==> config.mk <==
export PLATFORM = asap7
export DESIGN_NAME = quad_decoder
export DESIGN_NICKNAME = d
export VERILOG_FILES = /design/src/rtl/quad_decoder.sv
export SDC_FILE = /design/constraint.sdc
export NUM_CORES = 1
export LEC_CHECK = 0
export BUFFER_PORTS_ARGS = -buffer_cell BUFx2_ASAP7_75t_R
export CORE_UTILIZATION = 49
export CORNER = BC
export CTS_CLUSTER_DIAMETER = 40
export CTS_CLUSTER_SIZE = 10
export DETAILED_ROUTE_END_ITERATION = 12
export GPL_TIMING_DRIVEN = 0
export HOLD_SLACK_MARGIN = 12.0
export PLACE_DENSITY = 0.7
export SYNTH_ARGS = -nofsm -noshare
export SYNTH_HDL_FRONTEND = slang
export SYNTH_SLANG_ARGS = --single-unit
==> constraint.sdc <==
# times in ps, capacitances in fF
create_clock -name CLK -period 660 [get_ports CLK]
set_clock_uncertainty 15 [all_clocks]
set_input_delay 99 -clock CLK [delete_from_list [all_inputs] [get_ports CLK]]
set_output_delay 99 -clock CLK [all_outputs]
set_load 3 [all_outputs]
==> src/rtl/quad_decoder.sv <==
// Quadrature encoder receiver: synchronizes and glitch-filters the A/B phases,
// decodes single steps into a wrapping position count and a per-window velocity.
//
// state   | meaning
// --------+---------------------------------------------------------------
// ST_INIT | after reset; first change only loads the reference phase
// ST_RUN  | normal decoding of CW / CCW steps and illegal transitions
module quad_decoder #(
   parameter int PWIDTH   = 16,
   parameter int VWIDTH   = 12,
   parameter int FILT_CYC = 3,
   parameter int WIN_CYC  = 1000
) (
   input  logic              CLK,
   input  logic              RST_N,
   input  logic              iA,
   input  logic              iB,
   input  logic              ZERO,
   input  logic              ERR_CLR,
   output logic [PWIDTH-1:0] POS,
   output logic              DIR,
   output logic              STEP,
   output logic              ERR,
   output logic [VWIDTH-1:0] VEL,
   output logic              VEL_VALID
);

   localparam int FW = (FILT_CYC > 1) ? $clog2(FILT_CYC) : 1;
   localparam int IW = $clog2(FILT_CYC + 3);
   localparam int WW = $clog2(WIN_CYC);

   localparam logic [FW-1:0]     FILT_M1 = FW'(FILT_CYC - 1);
   localparam logic [IW-1:0]     INIT_M1 = IW'(FILT_CYC + 1);
   localparam logic [WW-1:0]     WIN_M1  = WW'(WIN_CYC - 1);
   localparam logic [VWIDTH-1:0] VMAX    = {1'b0, {(VWIDTH-1){1'b1}}};
   localparam logic [VWIDTH-1:0] VMIN    = {1'b1, {(VWIDTH-1){1'b0}}};

   typedef enum logic {ST_INIT, ST_RUN} dec_state_t;

   dec_state_t        state, state_nxt;
   logic [1:0]        sync1, sync2, filt, ab_prev, chg;
   logic [FW-1:0]     fcnt [2];
   logic [IW-1:0]     icnt, icnt_nxt;
   logic [WW-1:0]     wcnt;
   logic [VWIDTH-1:0] acc, acc_nxt;
   logic              step_cw, step_ccw, illegal;

   // gray phase {A,B} to ordinal: 00->0, 10->1, 11->2, 01->3
   function automatic logic [1:0] phase_idx(input logic [1:0] ab);
      return {ab[0], ab[1] ^ ab[0]};
   endfunction

   always_ff @(posedge CLK or negedge RST_N) begin
      if (!RST_N) begin
         sync1 <= '0;
         sync2 <= '0;
      end else begin
         sync1 <= {iA, iB};
         sync2 <= sync1;
      end
   end

   always_ff @(posedge CLK or negedge RST_N) begin
      if (!RST_N) begin
         filt    <= '0;
         fcnt[0] <= '0;
         fcnt[1] <= '0;
      end else begin
         for (int i = 0; i < 2; i++) begin
            if (sync2[i] == filt[i]) begin
               fcnt[i] <= '0;
            end else if (fcnt[i] == FILT_M1) begin
               filt[i] <= sync2[i];
               fcnt[i] <= '0;
            end else begin
               fcnt[i] <= fcnt[i] + 1'b1;
            end
         end
      end
   end

   assign chg = filt ^ ab_prev;

   always_ff @(posedge CLK or negedge RST_N) begin
      if (!RST_N) begin
         state   <= ST_INIT;
         icnt    <= '0;
         ab_prev <= '0;
      end else begin
         state   <= state_nxt;
         icnt    <= icnt_nxt;
         ab_prev <= filt;
      end
   end

   always_comb begin
      state_nxt = state;
      icnt_nxt  = icnt;
      step_cw   = 1'b0;
      step_ccw  = 1'b0;
      illegal   = 1'b0;
      case (state)
         ST_INIT: begin
            if (chg != 2'b00 || icnt == INIT_M1) begin
               state_nxt = ST_RUN;
            end else begin
               icnt_nxt = icnt + 1'b1;
            end
         end
         ST_RUN: begin
            if (chg == 2'b11) begin
               illegal = 1'b1;
            end else if (chg != 2'b00) begin
               if (phase_idx(ab_prev) + 2'd1 == phase_idx(filt)) begin
                  step_cw = 1'b1;
               end else begin
                  step_ccw = 1'b1;
               end
            end
         end
         default: state_nxt = ST_INIT;
      endcase
   end

   // ZERO only overrides the position; STEP/DIR/velocity still see the step
   always_ff @(posedge CLK or negedge RST_N) begin
      if (!RST_N) begin
         POS  <= '0;
         DIR  <= 1'b0;
         STEP <= 1'b0;
         ERR  <= 1'b0;
      end else begin
         STEP <= step_cw | step_ccw;
         if (step_cw) begin
            DIR <= 1'b1;
         end else if (step_ccw) begin
            DIR <= 1'b0;
         end
         if (ZERO) begin
            POS <= '0;
         end else if (step_cw) begin
            POS <= POS + 1'b1;
         end else if (step_ccw) begin
            POS <= POS - 1'b1;
         end
         if (illegal) begin
            ERR <= 1'b1;
         end else if (ERR_CLR) begin
            ERR <= 1'b0;
         end
      end
   end

   always_comb begin
      acc_nxt = acc;
      if (step_cw && acc != VMAX) begin
         acc_nxt = acc + 1'b1;
      end else if (step_ccw && acc != VMIN) begin
         acc_nxt = acc - 1'b1;
      end
   end

   always_ff @(posedge CLK or negedge RST_N) begin
      if (!RST_N) begin
         wcnt      <= '0;
         acc       <= '0;
         VEL       <= '0;
         VEL_VALID <= 1'b0;
      end else begin
         VEL_VALID <= 1'b0;
         if (wcnt == WIN_M1) begin
            wcnt      <= '0;
            acc       <= '0;
            VEL       <= acc_nxt;
            VEL_VALID <= 1'b1;
         end else begin
            wcnt <= wcnt + 1'b1;
            acc  <= acc_nxt;
         end
      end
   end

endmodule

[Word level (Yosys, flattened, before mapping)]
Cells that the tools add are included.
Operators by class
  $add $sub $neg: 9
  $mul: 0
  divide/modulo/power cells: 0
  order comparisons: 0
  eq/ne operators: 10
  shifts and indexed selects: 0
  multiplexer cells: 28
  bitwise logic cells: 8
  reduce and logical (&&, ||, !) cells: 10
Operators with widths (number)
  16-bit 2-to-1 mux: 3
  12-bit 2-to-1 mux: 3
  1-bit 2-to-1 mux: 17
  16-bit by 1-bit adder with 16-bit output (second input constant): 1
  16-bit by 1-bit subtractor with 16-bit output (second input constant): 1
  12-bit by 1-bit adder with 12-bit output (second input constant): 1
  12-bit by 11-bit != test with 1-bit output (second input constant): 1
  12-bit != test (second input constant): 1
  12-bit by 1-bit subtractor with 12-bit output (second input constant): 1
  10-bit by 1-bit adder with 10-bit output (second input constant): 1
  10-bit == test (second input constant): 1
  10-bit 2-to-1 mux: 1
  2-bit 2-to-1 mux: 4
  2-bit by 1-bit adder with 2-bit output (second input constant): 3
  2-bit == test (second input constant): 3
  2-bit AND reduction: 3
  2-bit nonzero test: 3
  1-bit NOT: 4
  3-bit by 1-bit adder with 3-bit output (second input constant): 1
  3-bit == test (second input constant): 1
  3-bit nonzero test: 1
  1-bit == test: 2
  2-bit == test: 1
  1-bit logical AND: 2
  other kinds (4): 5
Storage, ports and cells
  register bits: 70
  latch bits: 0
  RAM bits: 0
  memory bits (read-only): 0
  logic and storage cells: 82
  memories kept: 0

[Logic depth before layout (Yosys ltp)]
Gate-level depths: netlist of run 1.
  word-level depth: 11
  mapped depth: 14
  depth with buffers taken out: 11

[Least setup slack after synthesis of run 1]
Ideal clock, no wire load.
  kind: reg-to-reg
  from: register filt[0]
  to: register POS[8]
  arrival: 307.6 ps
  slack: 322.7 ps
  stages on the path, launching flop included: 15
  buffers on the path: 3
  cells stage by stage: DFFASRHQNx1 -> BUFx6f -> XNOR2x1 -> AND3x1 -> BUFx6f -> INVx5 -> BUFx3 -> FAx1 -> AND4x1 -> AND4x1 -> AO211x2 -> NOR2x1 -> AO21x1 -> XNOR2x2 -> AND2x2
Between the ends
  word-level cells in the longest chain between the ends: 8
Ends and longest elaborated chain
  start, declared: line 41  | logic [1:0] sync1, sync2, filt, ab_prev, chg;
  start signal, assigned by index: line 73  | filt[i] <= sync2[i];
  1-bit bitwise XOR: line 50  | return {ab[0], ab[1] ^ ab[0]};
  2-bit == test: line 114  | if (phase_idx(ab_prev) + 2'd1 == phase_idx(filt)) begin
  1-bit 2-to-1 mux: line 114
  1-bit 2-to-1 mux: line 113  | end else if (chg != 2'b00) begin
  1-bit 2-to-1 mux: line 111  | if (chg == 2'b11) begin
  1-bit 2-to-1 mux: line 102  | case (state)
  16-bit 2-to-1 mux: line 141  | end else if (step_cw) begin
  16-bit 2-to-1 mux: line 139  | if (ZERO) begin
  end signal, assigned: line 142  | POS <= POS + 1'b1;
  end signal, assigned: line 144  | POS <= POS - 1'b1;
  end, declared: line 20  | output logic [PWIDTH-1:0] POS,
Several ways; a longest one is shown, not always the timed one.
A chain may end at the register's enable or synchronous reset.

[Final worst setup path of run 1]
Ends and elaborated chain as after synthesis.

==> metrics, run 1 <==
Nets=537; global-route wire length before repair=1720 um; register-to-register setup slack=296 ps; count of non-filler cells in the finished layout=615; relative max-transition margin=23.3%; weighted congestion reported at the end of routability-driven placement=0.543; Power per Cell Area=13700 nW/um^2; wire length on M4=70 um; die outline area=169 sq um; critical path's top delay family=simple AND/OR/NAND/NOR gates; IO Port Bufs=36; total routed wire length on the M2 layer=388 um; final-layout setup total negative slack=0 ps; detailed-routing iteration count for the pre-antenna-repair pass=2; Total Routing Usage GR=7.83%; Distinct cells, synth=41; via count of the routed design=3928; Tcrit/Tclk final=55.2%; data required time of the worst path=679 ps; number of global-route vias before repair=3840; unrepaired setup endpoints after global routing=no; commonest non-fill, non-tap cells in the layout=70 x DFFASRHQNx1, 70 x TIEHIx1, 61 x INVx1; capture point of the critical path=POS[8]$_DFFE_PN0P_; per-cell routed wire length=1.69 um; per-cell via count in the routed design=6.39; M3 WL=554 um; H-Tree Level Count=3; Clock Sinks=70; fmax=2750 MHz; Fillers=640; pin count of the biggest net entering global routing=71; TritonCTS Buffers=9; worst-case clock buffer depth=2; Worst Setup End Kind=register; synthesized area divided by synthesized cell count=0.143 sq um; slowest library cell on the worst path=FAx1; ys flop type=DFFASRHQNx1; row count=40; WHS=15.0 ps; Tmin final=364 ps; RR Endpoint=POS[8]$_DFFE_PN0P_; count of mapped cells out of synthesis=414; startpoint of the most critical register-to-register path=filt[0]$_DFFE_PN0P_; number of antenna diodes=0; max-cap violations=0; startpoint types=register; worst endpoint data arrival time=383 ps; share of post-route cells with drive strength above 1=31.4%; Async SR Flop Fraction=100%; sequential fraction of the synthesis area=44.7%; Tightest Pin Transition=246 ps; Seq cells post-synth=70; Clk pin slew, worst setup/hold paths=17 ps; total setup violations reported at the end of the flow=0; max-slew violation count=0; run status=finished, final reports clean; count of endpoints failing hold in the final timing report=0; instance count on the critical path=14; post-cts gate resize count=0; number of post-CTS setup repair buffers=0; overflow left after global routing=0; number of remaining DRC errors=0; maximum VDD drop=0.00691 V; crit path cell chain=BUFx6f, XNOR2x1, AND3x1, BUFx6f, INVx5, BUFx3, FAx1, AND4x1, AND4x1, AO211x2, NOR2x1, AO21x1, XNOR2x2, AND2x2; type of the worst setup path=reg2reg; placed wire-length estimate=740 um; TritonCTS clock tree=done; number of placed instances with taps included=599; # IOs=38; leak pwr=35.9 nW; slowest cell delay on critical path=47 ps; relative area change from synthesis to final layout=16.5%; Root Driver=BUFx4; Post-CTS Hold Fix Bufs=0; starting density of the core=50.1%; critical path launch point=filt[0]$_DFFE_PN0P_; Horiz. Die Dim=13.0 um; Worst Reg2Reg Path Length in Cells=14; vertical extent of the die=13.0 um; class of the tightest hold or removal check=reg2reg; WP buf/inv=4; cell area after synthesis=59.3 sq um; critical path peak fanout=10; antenna-violating nets left=0; floorplan core area=118 sq um; starting DRC count in detailed routing=91; DRT Wirelength=1040 um; Clock Latency Late Sink=47 ps; synthesis warning total=1
where the power goes:
part	internal [mW]	switching, mW
combinational	0.309	0.302
clock	0.0617	0.0577
sequential	0.180	0.0380
final cells by class:
class                           count  area (sq um)  share of cell area [%]
Clock inverter                      2         0.160                   0.232
Timing Repair Buffer               36          2.62                    3.80
Tie cell                           70          3.06                    4.43
Inverter                           63          2.83                    4.09
Multi-Input combinational cell    255          27.6                    39.9
Tap cell                           80          2.33                    3.38
Clock buffer                       14          1.65                    2.38
Buffer                             25          2.33                    3.38
Sequential cell                    70          26.5                    38.4
stage by stage:
step / total power, mW / worst slack (ps) / area [sq um] / utilization [%]
CTS: 0.951 / 297 / 69.1 / 58.4
global placement: 0.824 / 303 / 67.3 / 56.8
floorplan: 0.762 / 323 / 62.3 / -
detailed placement: 0.831 / 300 / 67.3 / 56.8
finish: 0.950 / 296 / 69.1 / 58.4
global route: 0.983 / 284 / 69.1 / 58.4
kinds of logic (layout without fill, tap and decap cells):
logic type	count (synthesis)	in the layout	synth area share, %
buf+inv	88	140	8.70
fa+ha+maj	1	1	0.344
xor+xnor	33	33	9.02
compound gates	73	73	13.9
simple gates	148	148	23.2
flops	70	70	44.7
other cells	1	70	0.0737
synth_stat cells (13+ instances only):
master       count  area share (%)
OA21x2          19             3.3
AND2x2          28             4.1
BUFx2           18             2.2
XNOR2x2         20             5.4
OR4x1           14             2.4
NOR2x1          13             1.9
AO21x1          17             2.5
NAND2x1         22             3.2
AND3x1          22             3.2
AND4x1          13             2.2
OR3x1           19             2.8
INVx1           61             4.5
DFFASRHQNx1     70              45
worst min-delay path by stage:
| stage | start | to | cells after the start |
|---|---|---|---|
| finish | sync1[0]$_DFF_PN0_ | sync2[0]$_DFF_PN0_ | 1 |
| floorplan | sync1[0]$_DFF_PN0_ | sync2[0]$_DFF_PN0_ | 1 |
| global placement | sync1[0]$_DFF_PN0_ | sync2[0]$_DFF_PN0_ | 1 |
| global route | sync1[0]$_DFF_PN0_ | sync2[0]$_DFF_PN0_ | 1 |
| CTS | sync1[0]$_DFF_PN0_ | sync2[0]$_DFF_PN0_ | 1 |
| detailed placement | sync1[1]$_DFF_PN0_ | sync2[1]$_DFF_PN0_ | 1 |
metal layers:
metal | track usage (%) | share of wire, % | vias to the layer above
M7 | 0 | 0 | -
M6 | 0 | 0 | 0
M5 | 2.69 | 2.7 | 0
M4 | 1.77 | 6.7 | 35
M3 | 16.6 | 53 | 166
M2 | 17.1 | 37 | 2192
M1 | - | - | 1535
state kept, by name, indices dropped and copies added (netlist names):
register and cells:
STEP 1, sync1 2, DIR 1, ab_prev 2, filt 2, icnt 3
fcnt 4, wcnt 10, VEL 12, acc 12, VEL_VALID 1, POS 16
sync2 2, state 1, ERR 1
Note: power is estimated with default switching activity, not from simulation.
==> run 2: changes to the inputs <==
Clock period 660 ps to 370 ps, I/O delays scaled along.
==> metrics, run 2 (synthesized netlist as in run 1, its figures left out) <==
run status=finished, final reports clean; floorplan core area=118 sq um (unchanged); number of antenna diodes=0 (unchanged); Tcrit/Tclk final=95.5% (+40 points); Total Routing Usage GR=7.86% (+0.030 points); worst-case clock buffer depth=2 (unchanged); TritonCTS clock tree=done; number of global-route vias before repair=3862 (+0.57%); Tmin final=353 ps (-10.9 ps); # IOs=38 (unchanged); die outline area=169 sq um (unchanged); Root Driver=BUFx4; overflow left after global routing=0 (unchanged); max-cap violations=0 (unchanged); Horiz. Die Dim=13.0 um (unchanged); number of remaining DRC errors=0 (unchanged); maximum VDD drop=0.0123 V (+77%); final-layout setup total negative slack=0 ps (unchanged); type of the worst setup path=reg2reg; number of flip-flops under the largest register name=16 (unchanged); Clock Sinks=70 (unchanged); starting DRC count in detailed routing=118 (+30%); H-Tree Level Count=3 (unchanged); Worst Setup End Kind=register; relative area change from synthesis to final layout=17.5%; row count=40 (unchanged); count of endpoints failing hold in the final timing report=0 (unchanged); WHS=14.9 ps (-0.128 ps); Fillers=647 (+1.1%); leak pwr=36.3 nW (+1.2%); pin count of the biggest net entering global routing=71 (unchanged); per-cell via count in the routed design=6.31 (-1.2%); fmax=2830 MHz (+3.1%); highest routed layer=M5; placed wire-length estimate=740 um (unchanged); unrepaired setup endpoints after global routing=no; total routed wire length on the M2 layer=383 um (-1.3%); M3 WL=549 um (-0.90%); startpoint types=register; Power per Cell Area=24400 nW/um^2 (+78%); critical path peak fanout=10 (unchanged); Overall Power=1.70 mW (+79%); via count of the routed design=3930 (+0.051%); detailed-routing iteration count for the pre-antenna-repair pass=4 (+2); TritonCTS Buffers=9 (unchanged); IO Port Bufs=36 (unchanged); area used by sequential logic in the layout=26.5 sq um (unchanged); max-slew violation count=0 (unchanged); Clock Latency Late Sink=47 ps (about the same); data required time of the worst path=388 ps (-290 ps); weighted congestion reported at the end of routability-driven placement=0.543 (unchanged); biggest registers after layout=POS x16, VEL x12, acc x12; final core occ=58.9% (+0.52 points); area occupied by multi-input gates=27.6 sq um (unchanged); global-route wire length before repair=1730 um (+0.58%); Tightest Pin Transition=241 ps (-4.20 ps); DRT Wirelength=1040 um (-0.67%); total setup violations reported at the end of the flow=0 (unchanged); register ranked first by flip-flop count=POS; commonest non-fill, non-tap cells in the layout=70 x DFFASRHQNx1, 70 x TIEHIx1, 62 x BUFx2; Clk pin slew, worst setup/hold paths=17 ps (about the same); Nets=545 (+1.5%); worst endpoint data arrival time=372 ps (-11 ps); relative max-transition margin=24.6% (+1.3 points); class of the tightest hold or removal check=reg2reg; antenna-violating nets left=0 (unchanged); per-cell routed wire length=1.66 um (-1.9%); wire length on M4=72 um (+2.9%); vertical extent of the die=13.0 um (unchanged); share of post-route cells with drive strength above 1=32.4% (+1.0 points); starting density of the core=50.1% (unchanged)
-- run 2: cell types whose count changed in the layout (fill, tap and decap cells not counted), sizes merged --
cell / before / now
BUF: 75 / 83
-- run 2: final timing paths --
kind                                     startpoint                  to  slack (ps)  cells after the start
worst max-delay path            filt[0]$_DFFE_PN0P_  POS[8]$_DFFE_PN0P_          17                     15
worst min-delay path             sync1[0]$_DFF_PN0_  sync2[0]$_DFF_PN0_          15                      1
worst max register to register  filt[0]$_DFFE_PN0P_  POS[8]$_DFFE_PN0P_          17                     15
worst min register to register   sync1[0]$_DFF_PN0_  sync2[0]$_DFF_PN0_          15                      1
max in group asynchronous                     RST_N   wcnt[8]$_DFF_PN0_         254                      1
min in group asynchronous                     RST_N  POS[8]$_DFFE_PN0P_          37                      1
-- run 2: final cells by class --
cell class / count / area share, %
plain buffers: 25 / 3.35
clock buffers: 14 / 2.36
clock inverters: 2 / 0.230
inverters: 63 / 4.06
multi-input cells: 255 / 39.6
flip-flops and latches: 70 / 38.1
well taps: 80 / 3.35
tie cells: 70 / 4.39
repair buffers: 44 / 4.64
-- run 2: stage by stage --
step / cell area (sq um) / setup WS, ps / cells
6_report: 69.7 / 16.7 / 623
5_1_grt: 69.7 / 4.40 / 623
4_1_cts: 69.5 / 7.24 / 621
3_5_place_dp: 67.3 / 9.75 / 599
3_3_place_gp: 67.3 / 12.7 / 599
2_1_floorplan: 62.3 / 32.7 / 483
-- run 2: timing repair --
action                                  in CTS  in global routing
resized for setup                            0                  0
hold buffers                                 6                  0
setup buffers                                0                  2
endpoints found under the setup margin       0                  3
hold endpoints to repair                     5                  0
-- run 2: critical path, stage by stage, from the launching register on --
cell and delay (ps):
DFFASRHQNx1 43, BUFx6f 17, XNOR2x1 20, AND3x1 23, BUFx6f 18, INVx5 8, BUFx3 22, FAx1 19
BUFx3 22, AND4x1 23, AND4x1 23, AO211x2 23, NOR2x1 8, AO21x1 18, XNOR2x2 20, AND2x2 14
-- run 2: per-layer routing --
layer / GRT usage (%) / vias to the layer above
M7: 0 / -
M6: 0 / 0
M5: 2.67 / 0
M4: 1.75 / 38
M3: 16.6 / 166
M2: 17.4 / 2175
M1: - / 1551
-- run 2: power breakdown --
part / switching (mW) / internal [mW]
sequential: 0.0678 / 0.322
clock: 0.102 / 0.110
combinational: 0.540 / 0.560
total: 0.709 / 0.992
==> run 3: changes to the inputs <==
Settings changed: ABC_AREA set to 1, ABC_CLOCK_PERIOD_IN_PS set to 370, MAX_ROUTING_LAYER set to M5.
==> metrics, run 3 <==
Tcrit/Tclk final=85.1% (-10 points); number of antenna diodes=0 (unchanged); Clk pin slew, worst setup/hold paths=19 ps (+3 ps); biggest area consumer among synthesized cells=DFFASRHQNx1; floorplan core area=137 sq um (+15%); critical path peak fanout=10 (unchanged); Seq cells post-synth=70 (unchanged); antenna-violating nets left=0 (unchanged); Clock Latency Late Sink=48 ps (+2 ps); register ranked first by flip-flop count=POS; Async SR Flop Fraction=100% (unchanged); IO Port Bufs=37 (+2.8%); detailed-routing iteration count for the pre-antenna-repair pass=2 (-2); biggest registers after layout=POS x16, VEL x12, acc x12; RR Endpoint=POS[8]$_DFFE_PN0P_; TritonCTS Buffers=9 (unchanged); total setup violations reported at the end of the flow=0 (unchanged); worst endpoint data arrival time=335 ps (-37 ps); post-cts gate resize count=0 (unchanged); worst-case clock buffer depth=2 (unchanged); count of endpoints failing hold in the final timing report=0 (unchanged); number of post-CTS setup repair buffers=0 (unchanged); Post-CTS Hold Fix Bufs=7 (+1); Horiz. Die Dim=13.8 um (+6.4%); weighted congestion reported at the end of routability-driven placement=0.565 (+4.2%); leading cell types by total area after synthesis=DFFASRHQNx1 39%, OAI21x1 9.0%, NAND2x1 7.3%; commonest non-fill, non-tap cells in the layout=80 x INVx1, 70 x DFFASRHQNx1, 70 x TIEHIx1; destination of the worst hold path=sync2[0]$_DFF_PN0_; die outline area=191 sq um (+13%); per-cell via count in the routed design=6.29 (-0.32%); top cells by instance count after synthesis=80 x INVx1, 70 x DFFASRHQNx1, 57 x NAND2x1; fraction of post-synthesis cell area in the top cell type by area=38.7% (-6.1 points); share of post-route cells with drive strength above 1=26.4% (-6.0 points); startpoint types=register; sequential fraction of the synthesis area=38.7% (-6.1 points); relative area change from synthesis to final layout=15.6%; Worst Setup End Kind=register; register-to-register setup slack=55 ps (+38 ps); critical path launch point=filt[0]$_DFFE_PN0P_; ys flop type=DFFASRHQNx1; vertical extent of the die=13.8 um (+6.4%); starting DRC count in detailed routing=36 (-69%); placed wire-length estimate=920 um (+24%); Tmin final=315 ps (-38.3 ps); Distinct cells, synth=38 (-7.3%); Root Driver=BUFx4; count of mapped cells out of synthesis=503 (+21%); starting density of the core=50.2% (+0.092 points); data required time of the worst path=390 ps (about the same); # IOs=38 (unchanged); Clock Sinks=70 (unchanged); cell area after synthesis=68.6 sq um (+16%); Worst Reg2Reg Path Length in Cells=12 (-3); synthesis warning total=1 (unchanged); global-route wire length before repair=2020 um (+17%); final-layout setup total negative slack=0 ps (unchanged); row count=43 (+7.5%); most frequent cell after synthesis=INVx1; H-Tree Level Count=3 (unchanged); number of cells traversed by the worst hold path=1 (unchanged); number of remaining DRC errors=0 (unchanged); Hold Startpoint=sync1[0]$_DFF_PN0_; unrepaired setup endpoints after global routing=no; synthesized area divided by synthesized cell count=0.136 sq um (-4.8%); Tightest Pin Transition=243 ps (+1.47 ps); number of global-route vias before repair=4379 (+13%); via count of the routed design=4515 (+15%); type of the worst setup path=reg2reg; DRT Wirelength=1220 um (+17%); number of flip-flops under the largest register name=16 (unchanged); fmax=3170 MHz (+12%); Nets=634 (+16%); relative max-transition margin=24.1% (-0.46 points); max-cap violations=0 (unchanged); overflow left after global routing=0 (unchanged); pin count of the biggest net entering global routing=71 (unchanged); startpoint of the most critical register-to-register path=filt[0]$_DFFE_PN0P_; per-cell routed wire length=1.69 um (+1.9%); max-slew violation count=0 (unchanged); Total Routing Usage GR=10.6% (+2.8 points); run status=finished, final reports clean; TritonCTS clock tree=done; most common cell after layout, fill and taps aside=INVx1; class of the tightest hold or removal check=reg2reg
run 3: cells by family after synthesis:
| family | share of synthesized area [%] |
|---|---|
| AO/OA/AOI/OAI | 20.9 |
| XOR/XNOR | 6.10 |
| adder cells (fa/ha/maj) | 0.297 |
| buffers and inverters | 7.39 |
| flip-flops | 38.7 |
| other | 0.0637 |
| AND/OR/NAND/NOR | 26.6 |
run 3: how the worst max path moves through the flow:
stage	end	slack (ps)	depth (start not counted)
floorplan	POS[10]$_DFFE_PN0P_	83	12
global placement	POS[8]$_DFFE_PN0P_	62	12
detailed placement	POS[8]$_DFFE_PN0P_	59	12
CTS	POS[8]$_DFFE_PN0P_	54	12
global route	POS[8]$_DFFE_PN0P_	44	12
finish	POS[8]$_DFFE_PN0P_	55	12
run 3: area by class of cell:
type	count	area, sq um
fill	748	57.4
multi-input combinational	334	37.0
sequential	70	26.5
inverter	85	3.82
timing repair buffer	44	3.21
tie	70	3.06
tap	86	2.51
buffer	13	1.25
clock buffer	10	1.15
clock inverter	6	0.802
run 3: stage by stage:
stage	hold WS (ps)	utilization, %	std cells	setup WS (ps)	instance area (sq um)
5_1_grt	15.2	58.0	718	44.4	79.3
3_5_place_dp	16.4	56.2	695	58.9	76.8
6_report	16.8	58.0	718	55.0	79.3
4_1_cts	15.5	58.0	718	53.5	79.3
2_1_floorplan	15.8	-	572	83.3	71.6
3_3_place_gp	15.9	56.2	695	62.1	76.8
run 3: critical path, stage by stage, from the launching register on:
cell,delay (ps)
DFFASRHQNx1,44
BUFx6f,18
XOR2x1,22
NOR2x2,28
NAND2x2,29
FAx1,36
AOI21x1,16
NAND2x1,16
NAND2x1,17
AO21x1,25
NAND2x1,11
NAND2x1,8
OAI21x1,10
run 3: metal layers:
layer  wire length [um]  global-route usage (%)  vias up
M1                    -                       -     1783
M2                  464                    17.0     2558
M3                  659                    18.0      142
M4                   64                    2.08       32
M5                   27                    2.37        0
M6                    0                       -        0
M7                    0                       -        -
Power of run 3 is left out: the tool's default activity adds up to more than one toggle a clock period on the data nets, which glitch-free logic cannot reach.
